File: src/rtl/mf_mul_pipe.sv
// Pipelined integer multiplier for an out-of-order core's multiply unit.
// Operands are captured in stage 0 and multiplied into stage 1. The product
// is then carried down to the last stage, where the requested half is
// selected. A result held at the output with no grant stalls every stage.
// Flush drops all in-flight operations.
module mf_mul_pipe #(
    parameter int unsigned WIDTH = 32,
    parameter int unsigned TAGW  = 4,
    localparam int unsigned LAT  = $clog2(WIDTH) + 1
) (
    input  logic             clk,
    input  logic             RST,
    input  logic             in_valid,
    output logic             in_ready,
    input  logic [1:0]       in_op,
    input  logic [WIDTH-1:0] in_a,
    input  logic [WIDTH-1:0] in_b,
    input  logic [TAGW-1:0]  in_tag,
    input  logic             flush,
    output logic             out_valid,
    input  logic             out_ready,
    output logic [WIDTH-1:0] out_result,
    output logic [TAGW-1:0]  out_tag,
    output logic             busy
);

    localparam logic [1:0] OpMul    = 2'b00;
    localparam logic [1:0] OpMulh   = 2'b01;
    localparam logic [1:0] OpMulhsu = 2'b11;

    // Stage valid bits, stage 0 at bit 0, output stage at bit LAT-1
    logic [LAT-1:0]     vld_q, vld_d;
    // Stage 0 operands
    logic [WIDTH-1:0]   a_q, a_d, b_q, b_d;
    // Opcode is needed only until the half-select into the last stage
    logic [1:0]         op_q   [LAT-1];
    logic [1:0]         op_d   [LAT-1];
    logic [TAGW-1:0]    tag_q  [LAT];
    logic [TAGW-1:0]    tag_d  [LAT];
    // Full product, stages 1 .. LAT-2
    logic [2*WIDTH-1:0] prod_q [1:LAT-2];
    logic [2*WIDTH-1:0] prod_d [1:LAT-2];
    logic [WIDTH-1:0]   res_q, res_d;

    logic               stall;
    logic               accept;
    logic               sa, sb;
    logic [2*WIDTH-1:0] a_ext, b_ext, prod;

    assign out_valid  = vld_q[LAT-1];
    assign stall      = out_valid && !out_ready;
    assign in_ready   = !stall;
    assign accept     = in_valid && in_ready && !flush;
    assign busy       = |vld_q;
    assign out_result = res_q;
    assign out_tag    = tag_q[LAT-1];

    // Extend stage 0 operands to 2*WIDTH per opcode; the low 2*WIDTH bits
    // of the product of the extended values are the exact product.
    always_comb begin
        sa    = a_q[WIDTH-1] && (op_q[0] == OpMulh || op_q[0] == OpMulhsu);
        sb    = b_q[WIDTH-1] && (op_q[0] == OpMulh);
        a_ext = {{WIDTH{sa}}, a_q};
        b_ext = {{WIDTH{sb}}, b_q};
        prod  = a_ext * b_ext;
    end

    // Pipeline advance: flush clears valids, stall holds everything. Data
    // only moves behind a valid bit, so the output keeps its last value on
    // bubbles.
    always_comb begin
        vld_d  = vld_q;
        a_d    = a_q;
        b_d    = b_q;
        op_d   = op_q;
        tag_d  = tag_q;
        prod_d = prod_q;
        res_d  = res_q;
        if (flush) begin
            vld_d = '0;
        end else if (!stall) begin
            vld_d = {vld_q[LAT-2:0], accept};
            if (accept) begin
                a_d      = in_a;
                b_d      = in_b;
                op_d[0]  = in_op;
                tag_d[0] = in_tag;
            end
            if (vld_q[0]) begin
                prod_d[1] = prod;
                op_d[1]   = op_q[0];
                tag_d[1]  = tag_q[0];
            end
            for (int unsigned i = 2; i <= LAT - 2; i++) begin
                if (vld_q[i-1]) begin
                    prod_d[i] = prod_q[i-1];
                    op_d[i]   = op_q[i-1];
                    tag_d[i]  = tag_q[i-1];
                end
            end
            if (vld_q[LAT-2]) begin
                res_d = (op_q[LAT-2] == OpMul) ? prod_q[LAT-2][WIDTH-1:0]
                                               : prod_q[LAT-2][2*WIDTH-1:WIDTH];
                tag_d[LAT-1] = tag_q[LAT-2];
            end
        end
    end

    // State registers with asynchronous clear of valids and data
    always_ff @(posedge clk or posedge RST) begin
        if (RST) begin
            vld_q  <= '0;
            a_q    <= '0;
            b_q    <= '0;
            op_q   <= '{default: '0};
            tag_q  <= '{default: '0};
            prod_q <= '{default: '0};
            res_q  <= '0;
        end else begin
            vld_q  <= vld_d;
            a_q    <= a_d;
            b_q    <= b_d;
            op_q   <= op_d;
            tag_q  <= tag_d;
            prod_q <= prod_d;
            res_q  <= res_d;
        end
    end

endmodule

File: config.mk
export PLATFORM = asap7
export DESIGN_NAME = mf_mul_pipe
export DESIGN_NICKNAME = d
export VERILOG_FILES = /design/src/rtl/mf_mul_pipe.sv
export SDC_FILE = /design/constraint.sdc
export NUM_CORES = 2
export LEC_CHECK = 0
export ABC_AREA = 1
export BUFFER_PORTS_ARGS = -buffer_cell BUFx2_ASAP7_75t_R
export CAP_MARGIN = 20
export CORE_ASPECT_RATIO = 1.75
export CORE_MARGIN = 1.2
export CORE_UTILIZATION = 49
export CORNER = WC
export CTS_BUF_LIST = BUFx4_ASAP7_75t_R BUFx8_ASAP7_75t_R
export DETAILED_ROUTE_END_ITERATION = 12
export PLACE_DENSITY = 0.7
export SYNTH_ARGS = -nofsm -noshare
export SYNTH_HDL_FRONTEND = slang
export SYNTH_SLANG_ARGS = --single-unit
File: constraint.sdc
# times in ps, capacitances in fF
create_clock -name clk -period 1890 [get_ports clk]
set_input_delay 189 -clock clk [delete_from_list [all_inputs] [get_ports clk]]
set_output_delay 189 -clock clk [all_outputs]
set_load 5 [all_outputs]
After elaboration in Yosys (flattened, before gate mapping)
Index checks and enable logic that the tools add are counted.
{"block": "word_totals", "ff_bits": 392, "in_bits": 75, "elab_cells": 45, "output_inout_bits": 39}
{"block": "op_classes", "n_eq_ne": 3, "n_mul": 1, "n_mux": 3, "n_reduce_logical": 17, "bitwise": 2}
{"cell": "multiplier 33 x 33 -> 64 bit", "n": 1}
{"cell": "2-to-1 mux 32 bit", "n": 1}
{"cell": "AND reduction 3 bit", "n": 6}
{"cell": "2-to-1 mux 6 bit", "n": 2}
{"cell": "OR reduction 6 bit", "n": 1}
{"cell": "logical AND 1 bit", "n": 5}
{"cell": "zero test 1 bit", "n": 3}
{"cell": "equality test 2 x 1 -> 1 bit (second input constant)", "n": 1}
{"cell": "equality test 2 bit (second input constant)", "n": 1}
{"cell": "zero test 2 bit", "n": 1}
{"cell": "inequality test 2 bit (second input constant)", "n": 1}
{"cell": "NOT 1 bit", "n": 2}
{"cell": "logical OR 1 bit", "n": 1}

Logic depth before layout (Yosys ltp)
{"block": "depth", "depth_word": 7, "depth_mapped": 33, "depth_no_buf": 31}

Worst setup path before layout
No wires, ideal clock.
{"block": "synth_timing", "path_kind": "reg-to-reg", "start": "register a_q[31]", "end": "register prod_q[255] (netlist name)", "path_buffers": 3, "arrival_time_ps": 1777.9, "path_slack_ps": 73.1, "period_less_slack_ps": 1816.9, "stages_incl_launch_ff": 29, "setup_ps": 39.0, "path_cell_list": "DFFASRHQNx1 BUFx2 BUFx2 BUFx2 NOR2x1 AND2x2 XNOR2x2 INVx1 FAx1 INVx1 XOR2x2 XOR2x2 INVx1 NOR2x1 AO21x1 INVx1 FAx1 INVx1 FAx1 FAx1 FAx1 XNOR2x2 AND2x2 AND3x1 NAND2x1 OA211x2 OAI21x1 XOR2x2 OAI21x1"}
{"block": "synth_between", "elab_chain_cells": 2}
{"element": "start: declaration", "line_no": "34", "rtl": "logic [WIDTH-1:0] a_q, a_d, b_q, b_d;"}
{"element": "start signal: assignment", "line_no": "113", "rtl": "a_q <= '0;"}
{"element": "start signal: assignment", "line_no": "121", "rtl": "a_q <= a_d;"}
{"element": "logical AND 1 bit", "line_no": "61", "rtl": "sa = a_q[WIDTH-1] && (op_q[0] == OpMulh || op_q[0] == OpMulhsu);"}
{"element": "multiplier 33 x 33 -> 64 bit (*)", "line_no": "65", "rtl": "prod = a_ext * b_ext;"}
{"element": "end signal: assignment", "line_no": "125", "rtl": "prod_q <= prod_d;"}
{"element": "end: declaration", "line_no": "41", "rtl": "logic [2*WIDTH-1:0] prod_q [1:LAT-2];"}
Every way passes the cells marked *; elsewhere a longest branch is shown, timed or not.
A chain may end at the register's enable or synchronous reset.

Worst setup path in the final report
{"block": "layout_timing", "start": "register op_q[8] (netlist name)", "end": "register prod_q[255] (netlist name)"}
{"block": "layout_between", "elab_chain_cells": 4, "elab_cells_between_ends": 6}
{"element": "start: declaration", "line_no": "36", "rtl": "logic [1:0] op_q [LAT-1];"}
{"element": "start signal: assignment", "line_no": "123", "rtl": "op_q <= op_d;"}
{"element": "equality test 2 x 1 -> 1 bit or equality test 2 bit (tied branches)", "line_no": "61, 62"}
{"element": "logical OR 1 bit", "line_no": "61"}
{"element": "logical AND 1 bit", "line_no": "61"}
{"element": "multiplier 33 x 33 -> 64 bit (*)", "line_no": "65"}
Marked as above.

==> metrics.md <==
| Metric | Value |
|---|---|
| Routed Antenna Nets | 0 |
| Slew HR | 0.103 |
| Final worst path period need | 1772 ps |
| WS Path Type | reg -> reg |
| Simple-Gate Fraction of Synth Area | 0.213 |
| DRC Markers | 0 |
| Htree depth | 2 |
| First-pass GRT wire length | 27800 um |
| Unique masters post-synth | 36 |
| Commonest non-fill, non-tap cells in the layout | INVx1, NOR2x1, FAx1 |
| DR pass1 iterations | 5 |
| Max-cap viol count | 0 |
| CP arrival | 1869 ps |
| Final-stage net count | 8528 |
| CTS Buffer Depth | 3 |
| Endpoints failing hold | 0 |
| Setup TNS Final | 0 ps |
| M4 WL | 1830 um |
| Core Rows | 195 |
| Post-synthesis xor/xnor area fraction | 0.0728 |
| Worst-skew pair later-pin latency | 139 ps |
| Die area | 1810 um2 |
| Synth Register Bits | 392 |
| Detailed Place HPWL | 14800 um |
| Slew Limit Fails | 0 |
| Max frequency | 564 MHz |
| Commonest non-fill, non-tap cell in the layout | INVx1 |
| Top FF cell, synth | DFFASRHQNx1 |
| WP data required | 1987 ps |
| M3 WL | 10300 um |
| CP Launch Type | flop |
| Synth async-reset ratio | 1.00 |
| Chip width | 32.7 um |
| Worst Setup SP | op_q[8] |
| TritonCTS Sinks | 392 |
| Warnings, synthesis | 1 |
| Ports | 114 |
| Largest net degree at the start of global routing | 76 |
| R2R cell count | 21 |
| Critical Path End Type | flop |
| CTS tree | built |
| Number of global-route vias before repair | 51800 |
| Die outline height | 55.4 um |
| WL M2 | 4640 um |
| Critical path endpoint | prod_q[255] |
| Via count | 51400 |
| Via density | 6.50 |
| Area growth syn-to-layout | 5.11% |
| Outcome | finished, final reports clean |
| Core area | 1590 um2 |
| Post-CTS sizing | 0 |
| RR Endpoint | prod_q[255] |
| Max FO, Critical Path | 23 |
| Unrepaired setup endpoints after global routing | false |
| Hold WC Path Type | in -> reg |
| # port buffers | 113 |
| R2R setup slack | 118 ps |
| Area share of fa/ha/maj cells after synthesis | 0.277 |
| Gr usage total | 0.121 |
| Clock root buffer | BUFx8 |
| Least-Margin Pin Slew | 287 ps |
| Mean Syn Cell Area | 0.112 um2 |
| Total wire length | 17700 um |
| Starting DRT DRC Count | 1200 |
| Total CTS buffers | 47 |
| RR Startpoint | op_q[8] |
| WHS | 80.6 ps |
| Clock Skews | 15.9 ps |
| Compound-cell area share of the yosys netlist | 0.0894 |
| Sequential fraction of the synthesis area | 0.189 |
| CTS clk-pin slew, worst paths | 27 ps |
| Largest family of logic cells by synthesized area | adder cells |
| Total gr overflow | 0 |
| GP Congestion | 0.643 |
| Share of cells above drive strength 1 | 0.139 |
| Setup violators final | 0 |
| Post-Syn Area | 787 um2 |
| Initial Util | 0.494 |
| Post-synthesis cell count | 7053 |
| WL/cell | 2.24 um |
| Final Cycle Share | 0.937 |
| ANT cells | 0 |
[synth_stat cells, types with 2 or more instances]
| cell type | n | share of area |
|---|---|---|
| AND3x1 | 22 | 0.0024 |
| AOI21x1 | 68 | 0.010 |
| BUFx2 | 362 | 0.034 |
| INVx2 | 2 | 0.00015 |
| OA21x2 | 82 | 0.011 |
| INVx1 | 2237 | 0.12 |
| FAx1 | 1064 | 0.28 |
| NOR2x1 | 1410 | 0.16 |
| OAI22x1 | 3 | 0.00056 |
| XOR2x1 | 4 | 0.00089 |
| AO32x1 | 25 | 0.0037 |
| OR2x2 | 6 | 0.00067 |
| AOI221x1 | 4 | 0.0010 |
| NAND3x1 | 5 | 0.0010 |
| AO21x1 | 455 | 0.051 |
| XNOR2x1 | 9 | 0.0020 |
| MAJx2 | 4 | 0.00067 |
| OR3x1 | 6 | 0.00067 |
| OR4x1 | 2 | 0.00026 |
| NAND2x2 | 3 | 0.00056 |
| DFFASRHQNx1 | 392 | 0.19 |
| OAI21x1 | 77 | 0.011 |
| BUFx4f | 2 | 0.00030 |
| NAND2x1 | 210 | 0.023 |
| XNOR2x2 | 43 | 0.0088 |
| AO221x1 | 3 | 0.00056 |
| BUFx3 | 2 | 0.00022 |
| AOI22x1 | 2 | 0.00037 |
| AND2x2 | 241 | 0.027 |
| XOR2x2 | 300 | 0.061 |
| OA211x2 | 3 | 0.00044 |
[flip-flops by register name, summed over array words and instances (netlist names)]
name and cells:
prod_q 256, tag_q 20, out_result 32, out_tag 4, op_q 10, a_q 32, b_q 32, vld_q 6
[through the flow]
stage / instance area (um2) / std cells / setup WS, ps / utilization
3_5_place_dp: 813 / 7825 / 46.4 / 0.511
2_1_floorplan: 804 / 7444 / 73.1 / -
4_1_cts: 827 / 7906 / 33.9 / 0.519
3_3_place_gp: 813 / 7825 / 54.5 / 0.511
6_report: 827 / 7909 / 118 / 0.519
5_1_grt: 827 / 7909 / 47.1 / 0.519
[layer usage]
| metal | global-route usage | share of wire | vias up |
|---|---|---|---|
| M7 | 0.000755 | 0.00085 | - |
| M6 | 0.000407 | 0.00039 | 6 |
| M3 | 0.290 | 0.58 | 3301 |
| M1 | - | - | 17600 |
| M5 | 0.0403 | 0.055 | 7 |
| M4 | 0.0209 | 0.10 | 432 |
| M2 | 0.231 | 0.26 | 30100 |
[how the worst min path moves through the flow]
stage | from | end | slack (ps) | depth (start not counted)
after floorplan | prod_q[194] | prod_q[194] | 82 | 1
after global placement | prod_q[194] | prod_q[194] | 85 | 1
after detailed placement | prod_q[196] | prod_q[196] | 86 | 1
after CTS | in_a[13] | a_q[13] | 67 | 2
after global routing | in_a[14] | a_q[14] | 66 | 2
final | in_a[18] | a_q[18] | 81 | 2
[cells by family (layout without fill, tap and decap cells)]
group | Yosys count | after routing
adder cells (fa/ha/maj) | 1068 | 1068
AND/OR/NAND/NOR | 1908 | 1908
buffers and inverters | 2606 | 2583
XOR/XNOR | 356 | 356
other | 1 | 392
AO/OA/AOI/OAI | 722 | 722
flip-flops | 392 | 392
[worst max-delay path, cell delays in order, from the launching register on]
cell	delay, ps
DFFASRHQNx1	119
INVx1	62
BUFx2	95
AND2x2	55
INVx1	25
FAx1	108
INVx1	50
FAx1	149
FAx1	134
FAx1	125
FAx1	128
FAx1	122
FAx1	115
FAx1	122
XNOR2x2	72
AND2x2	44
AND3x1	49
NAND2x1	16
OA211x2	55
OAI21x1	14
XOR2x2	45
OAI21x1	17
[cell type report]
cell class	count	area (um2)
Tie cell	392	17.1
Clock inverter	9	2.00
Sequential cell	392	149
Fill cell	8408	765
Tap cell	488	14.2
Timing Repair Buffer	263	22.2
Clock buffer	72	11.6
Multi-Input combinational cell	4054	513
Inverter	2239	98.1
[timing repair]
action,4_1_cts,5_1_grt
setup endpoints to repair,0,4
setup buffers,0,3
hold buffers,0,0
Power is not shown: default switching activity piles up to over one toggle a cycle in this logic, so the estimate is an artifact.
